==> src/rtl/mem_port_arbiter_pkg.sv <==
// Shared types and default constants for the IF/LS memory port arbiter.
package mem_port_arbiter_pkg;

  typedef enum logic [1:0] {
    ARB_IDLE    = 2'd0,
    ARB_IF_WAIT = 2'd1,
    ARB_LS_WAIT = 2'd2,
    ARB_IF_DROP = 2'd3
  } arb_state_e;

  localparam int ARB_MAX_WAIT_DEF   = 255;
  localparam int ARB_STARVE_LIM_DEF = 4;

endpackage

==> src/rtl/mem_port_arbiter_wait_timer.sv <==
// Wait watchdog: counts enabled cycles since the last clear and saturates at
// MAX_WAIT. o_expired is high while the count sits at MAX_WAIT.
module arb_wait_timer #(
  parameter int MAX_WAIT = 255
) (
  input  logic i_clk,
  input  logic i_reset,
  input  logic i_clear,
  input  logic i_enable,
  output logic o_expired
);

  localparam int CW = $clog2(MAX_WAIT + 1);

  logic [CW-1:0] cnt_q, cnt_d;

  // Next count: clear has priority, otherwise count up to the limit and hold.
  always_comb begin
    cnt_d = cnt_q;
    if (i_clear) begin
      cnt_d = '0;
    end else if (i_enable && (cnt_q != CW'(MAX_WAIT))) begin
      cnt_d = cnt_q + CW'(1);
    end
  end

  // Count register with synchronous active-low reset.
  always_ff @(posedge i_clk) begin
    if (!i_reset) begin
      cnt_q <= '0;
    end else begin
      cnt_q <= cnt_d;
    end
  end

  assign o_expired = (cnt_q == CW'(MAX_WAIT));

endmodule

==> src/rtl/mem_port_arbiter.sv <==
// Arbitrates one single-port memory between instruction fetch (IF) and
// load/store (LS). LS wins by default; IF is forced through after STARVE_LIM
// consecutive LS grants taken while IF was waiting. A watchdog ends any access
// that sees no ack within MAX_WAIT cycles, and a redirect (i_flush) during an
// IF access lets the memory finish but discards its response.
// Handshake: a requester holds req and fields stable until its one-cycle gnt;
// o_mem_req is held with stable fields until the cycle i_mem_ack is seen.
module mem_port_arbiter
  import mem_port_arbiter_pkg::*;
#(
  parameter int MAX_WAIT   = ARB_MAX_WAIT_DEF,
  parameter int STARVE_LIM = ARB_STARVE_LIM_DEF
) (
  input  logic        i_clk,
  input  logic        i_reset,
  input  logic        i_if_req,
  input  logic [31:0] i_if_addr,
  input  logic        i_flush,
  output logic        o_if_gnt,
  output logic        o_if_rvld,
  output logic [31:0] o_if_rdata,
  input  logic        i_ls_req,
  input  logic        i_ls_wren,
  input  logic [31:0] i_ls_addr,
  input  logic [31:0] i_ls_wdata,
  input  logic [3:0]  i_ls_bmask,
  output logic        o_ls_gnt,
  output logic        o_ls_rvld,
  output logic [31:0] o_ls_rdata,
  output logic        o_mem_req,
  output logic        o_mem_wren,
  output logic [31:0] o_mem_addr,
  output logic [31:0] o_mem_wdata,
  output logic [3:0]  o_mem_bmask,
  input  logic        i_mem_ack,
  input  logic [31:0] i_mem_rdata,
  output logic        o_err,
  output logic        o_busy
);

  localparam int SW = $clog2(STARVE_LIM + 1);

  arb_state_e    state_q, state_d;
  logic [SW-1:0] starve_q, starve_d;
  logic          mem_req_q, mem_req_d;
  logic          mem_wren_q, mem_wren_d;
  logic [31:0]   mem_addr_q, mem_addr_d;
  logic [31:0]   mem_wdata_q, mem_wdata_d;
  logic [3:0]    mem_bmask_q, mem_bmask_d;
  logic          if_gnt_q, if_gnt_d;
  logic          ls_gnt_q, ls_gnt_d;
  logic          if_rvld_q, if_rvld_d;
  logic          ls_rvld_q, ls_rvld_d;
  logic [31:0]   if_rdata_q, if_rdata_d;
  logic [31:0]   ls_rdata_q, ls_rdata_d;
  logic          err_q, err_d;

  logic if_win, ls_win;
  logic timer_clr, timer_en, timer_expired;

  // Watchdog runs in every busy state and restarts on each new grant.
  arb_wait_timer #(.MAX_WAIT(MAX_WAIT)) u_wait_timer (
    .i_clk     (i_clk),
    .i_reset   (i_reset),
    .i_clear   (timer_clr),
    .i_enable  (timer_en),
    .o_expired (timer_expired)
  );

  // Arbitration decision; only acted on in IDLE. A redirect makes IF ineligible.
  always_comb begin
    if_win = i_if_req && !i_flush && (!i_ls_req || (starve_q == SW'(STARVE_LIM)));
    ls_win = i_ls_req && !if_win;
  end

  // Next-state and registered-output logic.
  always_comb begin
    state_d     = state_q;
    starve_d    = starve_q;
    mem_req_d   = mem_req_q;
    mem_wren_d  = mem_wren_q;
    mem_addr_d  = mem_addr_q;
    mem_wdata_d = mem_wdata_q;
    mem_bmask_d = mem_bmask_q;
    if_gnt_d    = 1'b0;
    ls_gnt_d    = 1'b0;
    if_rvld_d   = 1'b0;
    ls_rvld_d   = 1'b0;
    if_rdata_d  = if_rdata_q;
    ls_rdata_d  = ls_rdata_q;
    err_d       = 1'b0;
    timer_clr   = 1'b0;
    timer_en    = (state_q != ARB_IDLE) && !i_mem_ack;
    case (state_q)
      ARB_IDLE: begin
        if (ls_win) begin
          state_d     = ARB_LS_WAIT;
          mem_req_d   = 1'b1;
          mem_wren_d  = i_ls_wren;
          mem_addr_d  = i_ls_addr;
          mem_wdata_d = i_ls_wdata;
          mem_bmask_d = i_ls_bmask;
          ls_gnt_d    = 1'b1;
          timer_clr   = 1'b1;
          if (i_if_req && (starve_q != SW'(STARVE_LIM))) begin
            starve_d = starve_q + SW'(1);
          end
        end else if (if_win) begin
          state_d     = ARB_IF_WAIT;
          mem_req_d   = 1'b1;
          mem_wren_d  = 1'b0;
          mem_addr_d  = i_if_addr;
          mem_wdata_d = '0;
          mem_bmask_d = 4'hF;
          if_gnt_d    = 1'b1;
          timer_clr   = 1'b1;
          starve_d    = '0;
        end
      end
      ARB_IF_WAIT: begin
        if (i_flush) begin
          // A redirect beats a same-cycle ack: the access is over but dropped.
          if (i_mem_ack) begin
            state_d   = ARB_IDLE;
            mem_req_d = 1'b0;
          end else begin
            state_d = ARB_IF_DROP;
          end
        end else if (i_mem_ack) begin
          state_d    = ARB_IDLE;
          mem_req_d  = 1'b0;
          if_rvld_d  = 1'b1;
          if_rdata_d = i_mem_rdata;
        end else if (timer_expired) begin
          state_d    = ARB_IDLE;
          mem_req_d  = 1'b0;
          if_rvld_d  = 1'b1;
          if_rdata_d = '0;
          err_d      = 1'b1;
        end
      end
      ARB_LS_WAIT: begin
        if (i_mem_ack) begin
          state_d    = ARB_IDLE;
          mem_req_d  = 1'b0;
          ls_rvld_d  = 1'b1;
          ls_rdata_d = mem_wren_q ? 32'd0 : i_mem_rdata;
        end else if (timer_expired) begin
          state_d    = ARB_IDLE;
          mem_req_d  = 1'b0;
          ls_rvld_d  = 1'b1;
          ls_rdata_d = '0;
          err_d      = 1'b1;
        end
      end
      ARB_IF_DROP: begin
        if (i_mem_ack || timer_expired) begin
          state_d   = ARB_IDLE;
          mem_req_d = 1'b0;
        end
      end
      default: begin
        state_d   = ARB_IDLE;
        mem_req_d = 1'b0;
      end
    endcase
  end

  // State and output registers; reset abandons any in-flight access.
  always_ff @(posedge i_clk) begin
    if (!i_reset) begin
      state_q     <= ARB_IDLE;
      starve_q    <= '0;
      mem_req_q   <= 1'b0;
      mem_wren_q  <= 1'b0;
      mem_addr_q  <= '0;
      mem_wdata_q <= '0;
      mem_bmask_q <= '0;
      if_gnt_q    <= 1'b0;
      ls_gnt_q    <= 1'b0;
      if_rvld_q   <= 1'b0;
      ls_rvld_q   <= 1'b0;
      if_rdata_q  <= '0;
      ls_rdata_q  <= '0;
      err_q       <= 1'b0;
    end else begin
      state_q     <= state_d;
      starve_q    <= starve_d;
      mem_req_q   <= mem_req_d;
      mem_wren_q  <= mem_wren_d;
      mem_addr_q  <= mem_addr_d;
      mem_wdata_q <= mem_wdata_d;
      mem_bmask_q <= mem_bmask_d;
      if_gnt_q    <= if_gnt_d;
      ls_gnt_q    <= ls_gnt_d;
      if_rvld_q   <= if_rvld_d;
      ls_rvld_q   <= ls_rvld_d;
      if_rdata_q  <= if_rdata_d;
      ls_rdata_q  <= ls_rdata_d;
      err_q       <= err_d;
    end
  end

  assign o_if_gnt    = if_gnt_q;
  assign o_if_rvld   = if_rvld_q;
  assign o_if_rdata  = if_rdata_q;
  assign o_ls_gnt    = ls_gnt_q;
  assign o_ls_rvld   = ls_rvld_q;
  assign o_ls_rdata  = ls_rdata_q;
  assign o_mem_req   = mem_req_q;
  assign o_mem_wren  = mem_wren_q;
  assign o_mem_addr  = mem_addr_q;
  assign o_mem_wdata = mem_wdata_q;
  assign o_mem_bmask = mem_bmask_q;
  assign o_err       = err_q;
  assign o_busy      = (state_q != ARB_IDLE);

endmodule

==> config.mk <==
export PLATFORM = ihp-sg13g2
export DESIGN_NAME = mem_port_arbiter
export DESIGN_NICKNAME = d
export VERILOG_FILES = /design/src/rtl/mem_port_arbiter_pkg.sv /design/src/rtl/mem_port_arbiter_wait_timer.sv /design/src/rtl/mem_port_arbiter.sv
export SDC_FILE = /design/constraint.sdc
export NUM_CORES = 1
export LEC_CHECK = 0
export ABC_AREA = 0
export BUFFER_PORTS_ARGS = -buffer_cell sg13g2_buf_4
export CORE_MARGIN = 24
export CORE_UTILIZATION = 51
export DETAILED_ROUTE_END_ITERATION = 8
export GPL_TIMING_DRIVEN = 0
export PLACE_DENSITY = 0.82
export RECOVER_POWER = 50
export SLEW_MARGIN = 10
export SYNTH_ARGS = -nofsm -noshare
export SYNTH_HDL_FRONTEND = slang
export SYNTH_SLANG_ARGS = --single-unit
==> constraint.sdc <==
create_clock -name i_clk -period 1.6 [get_ports i_clk]
set_clock_uncertainty 0.1 [all_clocks]
set_input_delay 0.32 -clock i_clk [delete_from_list [all_inputs] [get_ports i_clk]]
set_output_delay 0.32 -clock i_clk [all_outputs]
set_load 0.005 [all_outputs]
## Yosys cells after proc, flatten, opt, wreduce, memory -nomap -nowiden

Index checks and enable logic that the tools add are counted.

- $add $sub $neg: 2
- Multiply operators: 0
- Divide/modulo/power cells: 0
- Magnitude comparators: 0
- Equal/unequal tests: 11
- Shift operators: 0
- Multiplexer cells: 40
- Bitwise logic cells: 4
- Reductions and logical operators: 27

Operator list:

| operator | count |
|---|---|
| $mux 32 | 8 |
| $mux 1 | 17 |
| $mux 2 | 7 |
| $reduce_and 2->1 | 5 |
| $mux 3 | 3 |
| $ne 3x3->1 const B | 3 |
| $reduce_and 3->1 | 3 |
| $add 8x1->8 const B | 1 |
| $eq 8x8->1 const B | 1 |
| $mux 4 | 2 |
| $ne 8x8->1 const B | 1 |
| $pmux 2 s4 | 1 |
| $logic_and 1x1->1 | 6 |
| $reduce_bool 2->1 | 3 |
| $reduce_or 3->1 | 2 |
| $eq 2x2->1 const B | 2 |
| $logic_not 1->1 | 4 |
| $not 1->1 | 4 |
| $pmux 1 s4 | 1 |
| $add 3x1->3 const B | 1 |
| $eq 3x3->1 const B | 1 |
| $eq 2x1->1 const B | 1 |
| $logic_not 2->1 | 1 |
| $logic_or 1x1->1 | 2 |
| other kinds (4) | 4 |

- Flip-flop bits (word level): 152
- Bits in latches: 0
- Memory bits (writable): 0
- Memory bits (read-only): 0
- Output and inout port bits: 140
- Memories: 0

## Depth between registers and ports, before layout

Gate-level depths: netlist of run 1.

- Depth in word-level cells: 8
- Gate-level depth with buffers: 8

## Hierarchy

Synthesis of run 1 repeated with hierarchy kept, for this count alone.

- Cell total of the unflattened synthesis: 780
- Area total of the unflattened synthesis: 13382.9 µm²

Modules (own cells, without submodules):

| module | instances | cells each | area an instance (µm²) | sequential area each (µm²) |
|---|---|---|---|---|
| mem_port_arbiter | 1 | 734 | 12617.3 | 7054.4 |
| arb_wait_timer | 1 | 46 | 765.7 | 391.9 |

## Least setup slack after synthesis of run 1

OpenSTA, ideal clock, no wires.

- Kind: input to register
- From: input port i_flush
- To: register mem_addr_q[10], in the netlist o_mem_addr[10]
- Arrival time: 1066 ps
- Data required time: 1376 ps
- Path slack: 310 ps
- Cell stages on the path: 6
- Path buffers: 2
- Cell sequence: buf_16 nand2b_2 nor4_2 buf_8 o21ai_1 a21oi_1

- Longest elaborated chain between the ends: 7

RTL lines:

| element | RTL line | text |
|---|---|---|
| start, declared | mem_port_arbiter.sv:18 | `input logic i_flush,` |
| $logic_not 1->1 (*) | mem_port_arbiter.sv:72 | `if_win = i_if_req && !i_flush && (!i_ls_req \|\| (starve_q == SW'(STARVE_LIM)));` |
| $logic_and 1x1->1 (*) (2 in series) | mem_port_arbiter.sv:72 |  |
| $logic_not 1->1 | mem_port_arbiter.sv:73 | `ls_win = i_ls_req && !if_win;` |
| $logic_and 1x1->1 | mem_port_arbiter.sv:73 |  |
| $reduce_bool 2->1 (no source line) | -- |  |
| $reduce_and 2->1 (no source line) | -- |  |
| end signal, assigned | mem_port_arbiter.sv:191 | `mem_addr_q <= mem_addr_d;` |
| end, declared | mem_port_arbiter.sv:47 | `logic [31:0] mem_addr_q, mem_addr_d;` |

Mark *: on every way between the ends. The rest lies on a longest branch, timed or not.
A chain may end at the register's enable or synchronous reset.

## Worst setup path in the final report of run 1

- From: register u_wait_timer.cnt_q[0]
- To: register ls_rdata_q[13], in the netlist o_ls_rdata[13]

- Longest elaborated chain between the ends: 3

RTL lines:

| element | RTL line | text |
|---|---|---|
| start, declared | mem_port_arbiter_wait_timer.sv:15 | `logic [CW-1:0] cnt_q, cnt_d;` |
| start signal, assigned | mem_port_arbiter_wait_timer.sv:32 | `cnt_q <= cnt_d;` |
| $eq 8x8->1 | mem_port_arbiter_wait_timer.sv:36 | `assign o_expired = (cnt_q == CW'(MAX_WAIT));` |
| $reduce_bool 2->1 (no source line) | -- |  |
| $reduce_and 2->1 (no source line) | -- |  |
| end signal, assigned | mem_port_arbiter.sv:199 | `ls_rdata_q <= ls_rdata_d;` |
| end, declared | mem_port_arbiter.sv:55 | `logic [31:0] ls_rdata_q, ls_rdata_d;` |

No other way between the ends.

==> impl_summary.txt, run 1 <==
----------------------------------------------------
[Status]
  Result of the run ... complete, but fails checks
  Failing checks ... max-fanout violations

[GRT]
  First-pass GRT wire length ... 57,150 um
  Largest net degree at the start of global routing ... 17
  Number of global-route vias before repair ... ~7,600
  Number of antenna violations at the first check in global routing ... 0
  Grt peak-use layer ... Metal2
  Fraction of Metal3 tracks used by global routing ... 0.1710
  GR Util Metal2 ... 0.2952
  Metal4 capacity usage during global routing ... 0.005529
  GRT Overall Usage ... 0.1143
  Overflow after GRT ... 0

[Power and ir drop]
  Leakage power figure ... 0.4892 uW
  Total Power Consumption ... 10,800 uW
  Ratio of total power to cell area ... ~520 nW/um2
  Worst IR Drop VDD ... 0.006712 V

[Timing]
  Setup TNS ... 0 ns
  Clock period minus worst slack ... 1.490 ns
  Headroom to the max-slew limit ... 0.8919
  Max-slew violation count ... 0
  Slew @ Worst Pin ... 0.2711 ns
  Count of final setup violators ... 0
  Part of the cycle the worst path needs ... 0.9315
  Highest achievable clock rate ... 0.6710 GHz
  Count of final hold-check violations ... 0
  Max-fanout violation count ... 1

[Routing]
  Average wire length per cell after detail routing ... 28.61 um
  Vias after detailed routing ... 7,472
  Drt total wl ... between 30,000 and 40,000 um
  Final ANT Viol Nets ... 0
  Remaining routing DRC violations ... 0
  Vias per inst ... ~5.5
  Detailed Routing Iterations Pass 1 ... 4
  Number of violations reported at the end of detailed-routing iteration 0 ... 443

[Yosys]
  Primary flip-flop cell chosen by synthesis mapping ... sg13g2_dfrbpq_1
  Post-synthesis instance area ... around 13,000 um2
  Portion of synthesized cell area occupied by the leading cell type ... 0.5576
  Synth unique cells ... 32
  Gate count after technology mapping ... 790
  Cell taking the most area after synthesis ... sg13g2_dfrbpq_1
  Number of storage elements in the synthesis netlist ... about 150
  Part of the Yosys area used for sequential elements ... 0.5576
  Cells taking the most area after synthesis ... sg13g2_dfrbpq_1 56%, sg13g2_o21ai_1 12%, sg13g2_a21oi_1 7.6%, sg13g2_nand2_1 5.7%, sg13g2_buf_8 4.2%
  Post-synthesis average cell area ... about 17 um2
  Yosys synthesis warning count ... 1

[Setup path]
  Crit. Startpoint ... u_wait_timer.cnt_q[0]
  Reg-to-reg critical path startpoint ... u_wait_timer.cnt_q[0]
  Startpoint Class ... register
  FF-to-FF setup slack ... between 0.1 and 0.15 ns
  Critical path's slowest cell ... sg13g2_dfrbpq_1
  Worst R2R Path Depth ... 8
  CP required ... 1.74 ns
  Worst EP arrival ... 1.63 ns
  Crit path kind ... reg2reg
  CP cell instances ... and4_1, buf_2, a21oi_1, buf_4, nor2_2, buf_8, buf_1, o21ai_1
  Slowest Stage Delay on Critical Path ... 0.23 ns
  Highest net fanout along the worst path ... 8
  Worst R2R End ... o_ls_rdata[13]
  Critical path capture point ... o_ls_rdata[13]
  Sort of element at the end of the critical path ... register

[Final layout]
  Nets ... approximately 1,500
  Diode count ... 0
  Filler instances ... 1,033
  Share of layout cells above drive strength 1 ... 0.1806
  Area grow syn2layout ... 54.25%
  Final std cell area, no fill ... roughly 21,000 um2

[Placed design]
  Buffers added on ports ... 275
  Cell area after placement ... around 19,000 um2
  Placer congestion estimate ... roughly 0.62
  Placed wire-length estimate ... 30,830 um

[Clocking]
  # H-tree levels ... 5
  Clock Tree Buf Depth ... 3
  Clock input transition at the sequential cells of the worst setup and hold paths ... 0.03 ns
  Clock tree sinks ... 152
  Number of buffers added by the clock tree synthesis step ... 49
  Insertion delay to the later sink of the worst-skew pair ... 0.37 ns
  Clock root buffer ... sg13g2_buf_8
  Clock tree from TritonCTS ... done

[Floorplanning]
  Tap Cells ... 0
  Std-Cell Core Area ... 25,680 um2
  Top-level port count ... ~280
  Vertical die dimension ... 209.8 um
  Chip Width ... approximately 210 um
  Initial Utilization ... 0.5200
  Row cnt ... 42
  Die outline area ... 44,020 um2

[Run]
  Max_cap viols ... 0

[Min path]
  Source of the worst hold timing path ... i_mem_rdata[6]
  Worst min path class ... in2reg

----------------------------------------------------
==> synthesized netlist by cell type (3+ instances only) <==
| cell type | n |
|---|---|
| sg13g2_nor3_1 | 8 |
| sg13g2_nand2_1 | 104 |
| sg13g2_a21oi_1 | 112 |
| sg13g2_o21ai_1 | 171 |
| sg13g2_and4_1 | 5 |
| sg13g2_buf_4 | 4 |
| sg13g2_nand3_1 | 41 |
| sg13g2_buf_2 | 16 |
| sg13g2_dfrbpq_1 | 152 |
| sg13g2_inv_1 | 46 |
| sg13g2_nor2_1 | 11 |
| sg13g2_and2_1 | 36 |
| sg13g2_nor2b_1 | 3 |
| sg13g2_buf_8 | 24 |
| sg13g2_nand4_1 | 4 |
| sg13g2_a21o_1 | 6 |
| sg13g2_buf_1 | 25 |
| sg13g2_nand2b_1 | 4 |
==> final cells by class <==
| cell class | count | area, um2 | share of cell area |
|---|---|---|---|
| Inverter | 47 | 257.6 | 0.01251 |
| Clock buffer | 49 | 1504 | 0.07302 |
| Multi-Input combinational cell | 519 | 4632 | 0.2249 |
| Timing Repair Buffer | 364 | 4619 | 0.2243 |
| Tie cell | 152 | 1103 | 0.05355 |
| Buffer | 71 | 992.5 | 0.04818 |
| Sequential cell | 152 | 7446 | 0.3615 |
| Clock inverter | 8 | 43.55 | 0.002114 |
==> critical path, delay by kind of cell (launching register included) <==
| family | cells | cell delay [ns] |
|---|---|---|
| and+or+nand+nor | 2 | 0.33 |
| buffers and inverters | 4 | 0.50 |
| DFF | 1 | 0.23 |
| AOI/OAI and AO/OA | 2 | 0.20 |
==> state kept, by name (all words and copies together) (netlist names) <==
register / cells
u_wait_timer.cnt_q: 8
o_if_rvld: 1
o_mem_addr: 32
o_ls_gnt: 1
o_mem_bmask: 4
o_mem_wren: 1
o_if_gnt: 1
o_mem_wdata: 32
o_ls_rvld: 1
o_err: 1
o_ls_rdata: 32
o_if_rdata: 32
starve_q: 3
state_q: 2
o_mem_req: 1
==> timing repair <==
item                                   4_1_cts  5_1_grt
resized for setup                            4        7
setup endpoints to repair                   32       50
setup buffers                                0        8
endpoints found under the hold margin       12       10
hold buffers                                11       10
pin swaps                                    0        3
==> where the power goes <==
part / internal (uW) / switching [uW] / total, uW
clock: 2980 / 1320 / 4300
sequential: 5410 / 63.3 / 5470
combinational: 531 / 500 / 1030
total: 8920 / 1890 / 10800
==> through the flow <==
| step | hold WS, ns | utilization | cells | setup slack, ns |
|---|---|---|---|---|
| floorplan | 0.1732 | - | 941 | 0.3099 |
| global placement | 0.1783 | 0.7181 | 1216 | 0.09077 |
| detailed placement | 0.1831 | 0.7351 | 1276 | -0.2913 |
| CTS | 0.0002489 | 0.8026 | 1344 | 0.02381 |
| global route | -0.004856 | 0.8021 | 1362 | -0.03050 |
| finish | 0.02007 | 0.8021 | 1362 | 0.1096 |
==> how the worst min path moves through the flow <==
stage,to,slack (ns),depth (start not counted)
2_1_floorplan,u_wait_timer.cnt_q[6],0.17,2
3_3_place_gp,o_mem_wdata[8],0.18,2
3_5_place_dp,o_mem_wdata[4],0.18,2
4_1_cts,o_ls_rdata[6],0.0002,3
5_1_grt,o_ls_rdata[29],-0.005,3
6_report,o_ls_rdata[6],0.02,3
==> cell families (layout without fill, tap and decap cells) <==
kind of cell / after synthesis / count (layout) / share of synthesized area
DFF: 152 / 152 / 0.5576
AOI/OAI and AO/OA: 293 / 293 / 0.2018
xor gates and xnor gates: 1 / 1 / 0.001087
muxes: 1 / 1 / 0.001359
other: 1 / 152 / 0.0005435
and+or+nand+nor: 224 / 224 / 0.1427
buffers and inverters: 118 / 539 / 0.09497
==> placed cells by master, fill, tap and decap left out, types with 41 or more instances in the layout <==
master and n:
sg13g2_dlygate4sd2_1 105, sg13g2_o21ai_1 171, sg13g2_inv_1 54, sg13g2_tiehi 152, sg13g2_buf_8 57, sg13g2_nand3_1 41, sg13g2_dfrbpq_1 152, sg13g2_buf_1 119
sg13g2_nand2_1 104, sg13g2_a21oi_1 112, sg13g2_buf_4 142
==> layer usage <==
| layer | wire length (um) | up-vias |
|---|---|---|
| Metal3 | 16290 | 219 |
| Metal1 | - | 3810 |
| Metal4 | 1687 | 2 |
| Metal2 | 20990 | 3441 |
| Metal5 | 3 | - |
No activity file was read; power rests on OpenSTA's default activity.
==> run 2, diff against run 1 <==
--- a/config.mk
+++ b/config.mk
@@ -8,10 +8,10 @@
 export ABC_AREA = 0
 export BUFFER_PORTS_ARGS = -buffer_cell sg13g2_buf_4
 export CORE_MARGIN = 24
-export CORE_UTILIZATION = 51
+export CORE_UTILIZATION = 40
 export DETAILED_ROUTE_END_ITERATION = 8
 export GPL_TIMING_DRIVEN = 0
-export PLACE_DENSITY = 0.82
+export PLACE_DENSITY = 0.66
 export RECOVER_POWER = 50
 export SLEW_MARGIN = 10
 export SYNTH_ARGS = -nofsm -noshare
==> run 2 against run 1 <==
  * The flow still finishes with violations (max-fanout violations)
  * Clock power is essentially flat
  * Core utilization shrank 16 points
  * Worst setup slack gained 0.00060 ns
  * Cell area grew 1.0%
  * First-iteration DRC count grew 5.9%
  * Critical path depth grew 1
  * Total power grew 0.49%
  * Register-to-register slack is essentially flat
  * Worst hold slack lost 0.00092 ns
  * Maximum frequency is essentially flat
  * Critical endpoint is now o_if_rdata[29]
  * Largest power group unchanged
==> impl_summary.txt, run 2 (synthesized netlist as in run 1, its figures left out) <==
----------------------------------------------------
[Setup path]
  Highest net fanout along the worst path ... 8 (unchanged)
  Critical path buffers and inverters ... 5 (+1)
  CP required ... 1.74 ns (about the same)
  Slowest Stage Delay on Critical Path ... 0.22 ns (about the same)
  Kind of cell with the highest combined delay on the critical path ... buffers and inverters
  CP cell instances ... and4_1, buf_2, a21oi_1, buf_4, buf_2, buf_1, buf_2, o21ai_1, a21oi_1
  Crit path kind ... reg2reg
  Most prevalent standard cell on the critical path ... sg13g2_buf_2
  FF-to-FF setup slack ... 0.11 ns (about the same)
  Startpoint Class ... register
  Sort of element at the end of the critical path ... register
  Critical path's slowest cell ... sg13g2_dfrbpq_1
  Worst EP arrival ... 1.63 ns (about the same)

[Routing]
  Drt total wl ... 39,530 um (+1.5%)
  Detailed Routing Iterations Pass 1 ... 5 (+1)
  Vias after detailed routing ... 7,294 (-2.4%)
  Metal4 Routed Length ... 965 um (-43%)
  Metal3 Wirelength ... 18,040 um (+11%)
  Remaining routing DRC violations ... 0 (unchanged)
  Average wire length per cell after detail routing ... 28.79 um (+0.64%)
  Vias per inst ... 5.312 (-3.2%)
  Number of violations reported at the end of detailed-routing iteration 0 ... 469 (+5.9%)
  Final ANT Viol Nets ... 0 (unchanged)
  DRT Metal2 WL ... 20,530 um (-2.2%)

[Placed design]
  Pre-CTS setup slack ... -0.3706 ns (-0.07932 ns)
  Buffers added on ports ... 275 (unchanged)
  Placed wire-length estimate ... 31,700 um (+2.8%)
  Placer congestion estimate ... 0.5841 (-5.1%)

[Clocking]
  Clock tree from TritonCTS ... done
  # H-tree levels ... 5 (unchanged)
  Clock root buffer ... sg13g2_buf_8
  Clock tree sinks ... 152 (unchanged)
  Clock input transition at the sequential cells of the worst setup and hold paths ... 0.02 ns (about the same)
  Number of buffers added by the clock tree synthesis step ... 49 (unchanged)
  Insertion delay to the later sink of the worst-skew pair ... 0.37 ns (about the same)
  Clock Tree Buf Depth ... 3 (unchanged)

[Final layout]
  Diode count ... 0 (unchanged)
  Area grow syn2layout ... 55.84%
  Most frequent cells in the layout ... 171 x sg13g2_o21ai_1, 152 x sg13g2_dfrbpq_1, 152 x sg13g2_tiehi
  Share of layout cells above drive strength 1 ... 0.1828 (+0.002195)
  Nets ... 1,506 (+0.74%)
  Most common cell after layout, fill and taps aside ... sg13g2_o21ai_1
  Share of the core filled with cells ... 0.6422 (-0.1599)

[Timing]
  Clock period minus worst slack ... 1.490 ns (-0.0005990 ns)
  Max-slew violation count ... 0 (unchanged)
  Part of the cycle the worst path needs ... 0.9311 (about the same)
  Min setup slack post-route ... 0.1102 ns (+0.0005990 ns)
  Setup repair after global routing missed its margin ... no
  Hold slack ... 0.01916 ns (-0.0009171 ns)
  Count of final setup violators ... 0 (unchanged)
  Count of final hold-check violations ... 0 (unchanged)
  Slew @ Worst Pin ... 0.2896 ns (+0.01855 ns)
  Max-fanout violation count ... 1 (unchanged)
  Highest achievable clock rate ... 0.6712 GHz (about the same)
  Headroom to the max-slew limit ... 0.8845 (-0.007396)

[GRT]
  Number of antenna violations at the first check in global routing ... 0 (unchanged)
  GRT Overall Usage ... 0.09670 (-0.01765)
  Number of global-route vias before repair ... 7,735 (+2.4%)
  Largest net degree at the start of global routing ... 17 (unchanged)
  First-pass GRT wire length ... 58,080 um (+1.6%)
  Overflow after GRT ... 0 (unchanged)

[Floorplanning]
  Initial Utilization ... 0.4121 (-0.1079)
  Top-level port count ... 279 (unchanged)
  Row cnt ... 47 (+12%)
  Vertical die dimension ... 230.7 um (+10%)
  Tap Cells ... 0 (unchanged)
  Std-Cell Core Area ... 32,410 um2 (+26%)
  Die outline area ... 53,230 um2 (+21%)
  Chip Width ... 230.7 um (+10%)

[Power and ir drop]
  Worst IR Drop VDD ... 0.008716 V (+30%)
  Ratio of total power to cell area ... 521.7 nW/um2 (-0.53%)
  Leakage power figure ... 0.8846 uW (+81%)
  Part of the total power dissipated in combinational logic ... 0.097 (+0.002)
  Internal Pwr Total ... 8938 uW (+0.25%)
  Net switching power of the design ... 1918 uW (+1.6%)
  Clock Power Share ... 0.399 (about the same)
  Switching power as a share of total power ... 0.1767 (+0.001962)
  Total Power Consumption ... 10,860 uW (+0.49%)
  Seq pwr share ... 0.504 (-0.002)

[Run]
  Max_cap viols ... 0 (unchanged)

[Min path]
  Worst min path class ... in2reg

[Status]
  Result of the run ... complete, but fails checks
  Failing checks ... max-fanout violations

----------------------------------------------------
==> run 2: worst min-delay path, cell delays in order <==
cell and delay, ns:
sg13g2_buf_4 0.06, sg13g2_nand2_1 0.03, sg13g2_o21ai_1 0.04
==> run 2: routing by layer <==
metal,GRT usage,up-vias,part of all wire
Metal5,0,-,0
Metal4,0,0,0.024
Metal3,0.1577,128,0.46
Metal2,0.2371,3352,0.52
Metal1,-,3814,-
==> run 2: metrics by stage <==
step / instance area [um2] / cells / setup TNS [ns]
4_1_cts: 20950 / 1366 / 0
6_report: 20810 / 1373 / 0
3_3_place_gp: 18440 / 1216 / 0
2_1_floorplan: 14450 / 941 / 0
5_1_grt: 20810 / 1373 / 0
3_5_place_dp: 18880 / 1276 / -25.34
==> run 2: area by class of cell <==
cell class / count / area (um2)
fillers: 1648 / 11590
flip-flops and latches: 152 / 7446
repair buffers: 375 / 4810
multi-input cells: 519 / 4636
clock buffers: 49 / 1504
tie cells: 152 / 1103
plain buffers: 71 / 1011
inverters: 47 / 257.6
clock inverters: 8 / 43.55
==> run 2: worst paths after layout <==
path / from / endpoint / depth (start not counted)
setup / recovery: u_wait_timer.cnt_q[0] / o_if_rdata[29] / 9
hold / removal: i_mem_rdata[29] / o_ls_rdata[29] / 3
setup reg to reg: u_wait_timer.cnt_q[0] / o_if_rdata[29] / 9
hold reg to reg: o_mem_wdata[17] / o_mem_wdata[17] / 2
==> run 2: power groups by stage <==
stage	clock network (uW)	logic [uW]	registers, uW
final	4330	1060	5470
after global routing	4570	1160	5480
after CTS	4380	1110	5480
after detailed placement	0	1050	5530
after global placement	0	994	5520
after floorplan	0	423	5510
==> run 2: repair_timing <==
action	4_1_cts	5_1_grt
setup endpoints to repair	34	87
pin swaps	1	2
gates cloned	0	0
hold endpoints to repair	34	4
resized for setup	5	8
hold buffers	31	4
setup buffers	2	3
==> run 3, diff against run 2 <==
--- a/config.mk
+++ b/config.mk
@@ -7,13 +7,14 @@
 export LEC_CHECK = 0
 export ABC_AREA = 0
 export BUFFER_PORTS_ARGS = -buffer_cell sg13g2_buf_4
-export CORE_MARGIN = 24
-export CORE_UTILIZATION = 40
+export CORE_MARGIN = 35
+export CORE_UTILIZATION = 45
 export DETAILED_ROUTE_END_ITERATION = 8
 export GPL_TIMING_DRIVEN = 0
-export PLACE_DENSITY = 0.66
+export PLACE_DENSITY = 0.73
 export RECOVER_POWER = 50
 export SLEW_MARGIN = 10
 export SYNTH_ARGS = -nofsm -noshare
 export SYNTH_HDL_FRONTEND = slang
+export SYNTH_HIERARCHICAL = 1
 export SYNTH_SLANG_ARGS = --single-unit
==> run 3 against run 2 <==
  * The flow finishes with violations (max-fanout violations, negative setup slack)
  * Worst hold slack better by 0.0027 ns
  * Core utilization grew 7.8 points
  * Worst setup slack worse by 0.13 ns
  * Wire length is 6.8% higher
  * Combinational power fell by 6%
  * Largest cell class unchanged
==> impl_summary.txt, run 3 <==
----------------------------------------------------
[Yosys]
  Yosys synthesis warning count ... 4 (+3)
  Part of the Yosys area used for sequential elements ... 0.5564 (-0.001210)
  Synth unique cells ... 30 (-6.3%)
  Cell taking the most area after synthesis ... sg13g2_dfrbpq_1
  Post-synthesis average cell area ... 17.16 um2 (+1.5%)
  Post-synthesis instance area ... 13,380 um2 (+0.22%)
  Most common cell in the synthesized netlist ... sg13g2_dfrbpq_1
  Portion of synthesized cell area occupied by the leading cell type ... 0.5564 (-0.001210)
  Cells taking the most area after synthesis ... sg13g2_dfrbpq_1 56%, sg13g2_a21oi_1 8.0%, sg13g2_o21ai_1 7.4%, sg13g2_nand2_1 5.6%, sg13g2_mux2_1 4.3%
  Number of storage elements in the synthesis netlist ... 152 (unchanged)
  Gate count after technology mapping ... 780 (-1.3%)
  Primary flip-flop cell chosen by synthesis mapping ... sg13g2_dfrbpq_1
  Top cells by count, synth ... 152 x sg13g2_dfrbpq_1, 118 x sg13g2_a21oi_1, 109 x sg13g2_o21ai_1

[Routing]
  Vias per inst ... 5.379 (+1.3%)
  Remaining routing DRC violations ... 0 (unchanged)
  Drt total wl ... 42,240 um (+6.8%)
  DRT Metal2 WL ... 20,800 um (+1.3%)
  Average wire length per cell after detail routing ... 31.22 um (+8.4%)
  Metal4 Routed Length ... 1140 um (+18%)
  Final ANT Viol Nets ... 0 (unchanged)
  Detailed Routing Iterations Pass 1 ... 4 (-1)
  Vias after detailed routing ... 7,278 (-0.22%)
  Number of violations reported at the end of detailed-routing iteration 0 ... 334 (-29%)
  Metal3 Wirelength ... 20,300 um (+13%)

[Setup path]
  FF-to-FF setup slack ... -0.02 ns (-0.13 ns)
  Highest net fanout along the worst path ... 8 (unchanged)
  Worst R2R End ... o_if_rdata[28]
  Worst R2R Path Depth ... 11 (+2)
  Sort of element at the end of the critical path ... register
  Reg-to-reg critical path startpoint ... u_wait_timer/cnt_q[3]
  Crit path kind ... reg2reg
  Worst EP arrival ... 1.77 ns (+0.14 ns)
  CP required ... 1.75 ns (about the same)
  Startpoint Class ... register

[Clocking]
  Clock tree from TritonCTS ... done
  Insertion delay to the later sink of the worst-skew pair ... 0.37 ns (about the same)
  Clock tree sinks ... 152 (unchanged)
  Clock input transition at the sequential cells of the worst setup and hold paths ... 0.03 ns (about the same)
  Clock Tree Buf Depth ... 3 (unchanged)
  # H-tree levels ... 5 (unchanged)
  Clock root buffer ... sg13g2_buf_8
  Number of buffers added by the clock tree synthesis step ... 49 (unchanged)

[Status]
  Result of the run ... complete, but fails checks
  Failing checks ... max-fanout violations, negative setup slack

[Floorplanning]
  Std-Cell Core Area ... 28,660 um2 (-12%)
  Top-level port count ... 279 (unchanged)
  Row cnt ... 44 (-6.4%)
  Chip Width ... 242.5 um (+5.1%)
  Die outline area ... 58,780 um2 (+10%)
  Initial Utilization ... 0.4670 (+0.05486)
  Tap Cells ... 0 (unchanged)
  Vertical die dimension ... 242.5 um (+5.1%)

[Placed design]
  Placed wire-length estimate ... 34,120 um (+7.6%)
  Placer congestion estimate ... 0.6070 (+3.9%)
  Buffers added on ports ... 275 (unchanged)
  Cell area after placement ... 18,910 um2 (+0.15%)

[Final layout]
  Share of layout cells above drive strength 1 ... 0.2158 (+0.03301)
  Most frequent cells in the layout ... 178 x sg13g2_buf_4, 152 x sg13g2_tiehi, 148 x sg13g2_buf_1, 148 x sg13g2_dfrbpq_1, 117 x sg13g2_a21oi_1
  Final std cell area, no fill ... 20,650 um2 (-0.77%)
  Nets ... 1,486 (-1.3%)
  Diode count ... 0 (unchanged)
  Most common cell after layout, fill and taps aside ... sg13g2_buf_4
  Area grow syn2layout ... 54.31%

[Power and ir drop]
  Seq pwr share ... 0.505 (about the same)
  Switching power as a share of total power ... 0.1774 (+0.0007868)
  Internal Pwr Total ... 8846 uW (-1.0%)
  Worst IR Drop VDD ... 0.01170 V (+34%)
  Net switching power of the design ... 1908 uW (-0.50%)
  Clock Power Share ... 0.402 (+0.003)
  Leakage power figure ... 0.6579 uW (-26%)
  Ratio of total power to cell area ... 520.8 nW/um2 (-0.18%)
  Total Power Consumption ... 10,750 uW (-0.94%)
  Part of the total power dissipated in combinational logic ... 0.092 (-0.005)

[Run]
  Max_cap viols ... 0 (unchanged)

[Timing]
  Setup repair after global routing missed its margin ... yes
  Max-slew violation count ... 0 (unchanged)
  Max-fanout violation count ... 1 (unchanged)
  Min setup slack post-route ... -0.01896 ns (-0.1292 ns)
  Count of final setup violators ... 13 (+13)
  Slew @ Worst Pin ... 0.2365 ns (-0.05307 ns)
  Count of final hold-check violations ... 0 (unchanged)
  Hold slack ... 0.02182 ns (+0.002669 ns)
  Highest achievable clock rate ... 0.6177 GHz (-8.0%)
  Clock period minus worst slack ... 1.619 ns (+0.1292 ns)
  Headroom to the max-slew limit ... 0.9057 (+0.02117)
  Part of the cycle the worst path needs ... 1.012 (+0.08073)

[GRT]
  Largest net degree at the start of global routing ... 17 (unchanged)
  GRT Overall Usage ... 0.09216 (-0.004545)
  Overflow after GRT ... 0 (unchanged)
  Number of global-route vias before repair ... 7,519 (-2.8%)
  Number of antenna violations at the first check in global routing ... 0 (unchanged)
  First-pass GRT wire length ... 59,360 um (+2.2%)

[Min path]
  Worst min path class ... in2reg
  Hold path cells ... 3 (unchanged)
  Source of the worst hold timing path ... i_if_addr[26]
  Destination of the worst hold path ... o_mem_addr[26]

----------------------------------------------------
## run 3: layout make-up
cell class                 instances  area, um2
sequential                       152       7454
multi-input combinational        518       4915
timing repair buffer             367       4534
clock buffer                      49       1504
fill                            1359       8009
inverter                          41      237.7
clock inverter                     8      43.55
tie                              152       1103
buffer                            66      860.0
## run 3: routing by layer
metal,global-route usage,vias to the layer above,share of wire
Metal3,0.1588,171,0.48
Metal2,0.2147,3341,0.49
Metal5,0,-,0
Metal4,0.0005148,0,0.027
Metal1,-,3766,-
## run 3: what timing repair did
action,CTS,global route
endpoints found under the hold margin,1,2
resized for setup,22,26
pin swaps,2,7
setup buffers,18,14
hold buffers,1,2
endpoints found under the setup margin,61,50
## run 3: worst max-delay path by stage
stage	startpoint	endpoint	depth (start not counted)	slack (ns)
after detailed placement	u_wait_timer/cnt_q[5]	o_if_rdata[26]	10	-0.36
after global routing	u_wait_timer/cnt_q[3]	o_if_rdata[7]	11	-0.12
after CTS	u_wait_timer/cnt_q[5]	o_ls_rdata[3]	10	0.004
after global placement	u_wait_timer/cnt_q[5]	o_if_rdata[27]	9	-0.07
final	u_wait_timer/cnt_q[3]	o_if_rdata[28]	11	-0.02
after floorplan	u_wait_timer/cnt_q[5]	o_if_rdata[10]	9	0.12
## run 3: metrics by stage
step            TNS, ns  setup WS [ns]  cells  utilization
2_1_floorplan         0         0.1211    930            -
3_3_place_gp     -2.565       -0.07242   1205       0.6442
3_5_place_dp     -15.35        -0.3559   1266       0.6597
4_1_cts               0       0.004111   1341       0.7216
5_1_grt          -5.018        -0.1223   1353       0.7206
6_report       -0.08362       -0.01896   1353       0.7206
## run 3: cell families (layout without fill, tap and decap cells)
family | count (synthesis) | in the layout | share of synthesized area
and+or+nand+nor | 256 | 256 | 0.1628
AOI/OAI and AO/OA | 230 | 230 | 0.1566
DFF | 152 | 152 | 0.5564
buffers and inverters | 108 | 531 | 0.07972
muxes | 32 | 32 | 0.04338
other | 2 | 152 | 0.001085
## run 3: critical path: stages, from the launching register on
cell	delay (ns)
sg13g2_dfrbpq_2	0.19
sg13g2_and4_2	0.21
sg13g2_nand3_1	0.12
sg13g2_buf_1	0.10
sg13g2_nor2_2	0.06
sg13g2_or2_2	0.10
sg13g2_and3_1	0.13
sg13g2_buf_8	0.09
sg13g2_buf_8	0.08
sg13g2_buf_16	0.08
sg13g2_mux2_1	0.17
sg13g2_nor2_2	0.05
## run 3: power by group through the flow
stage	Combinational, uW	Sequential, uW	Clock (uW)
final	993	5430	4330
after floorplan	406	5470	0
after detailed placement	993	5480	0
after global routing	1090	5440	4540
after global placement	939	5480	0
after CTS	1010	5440	4350
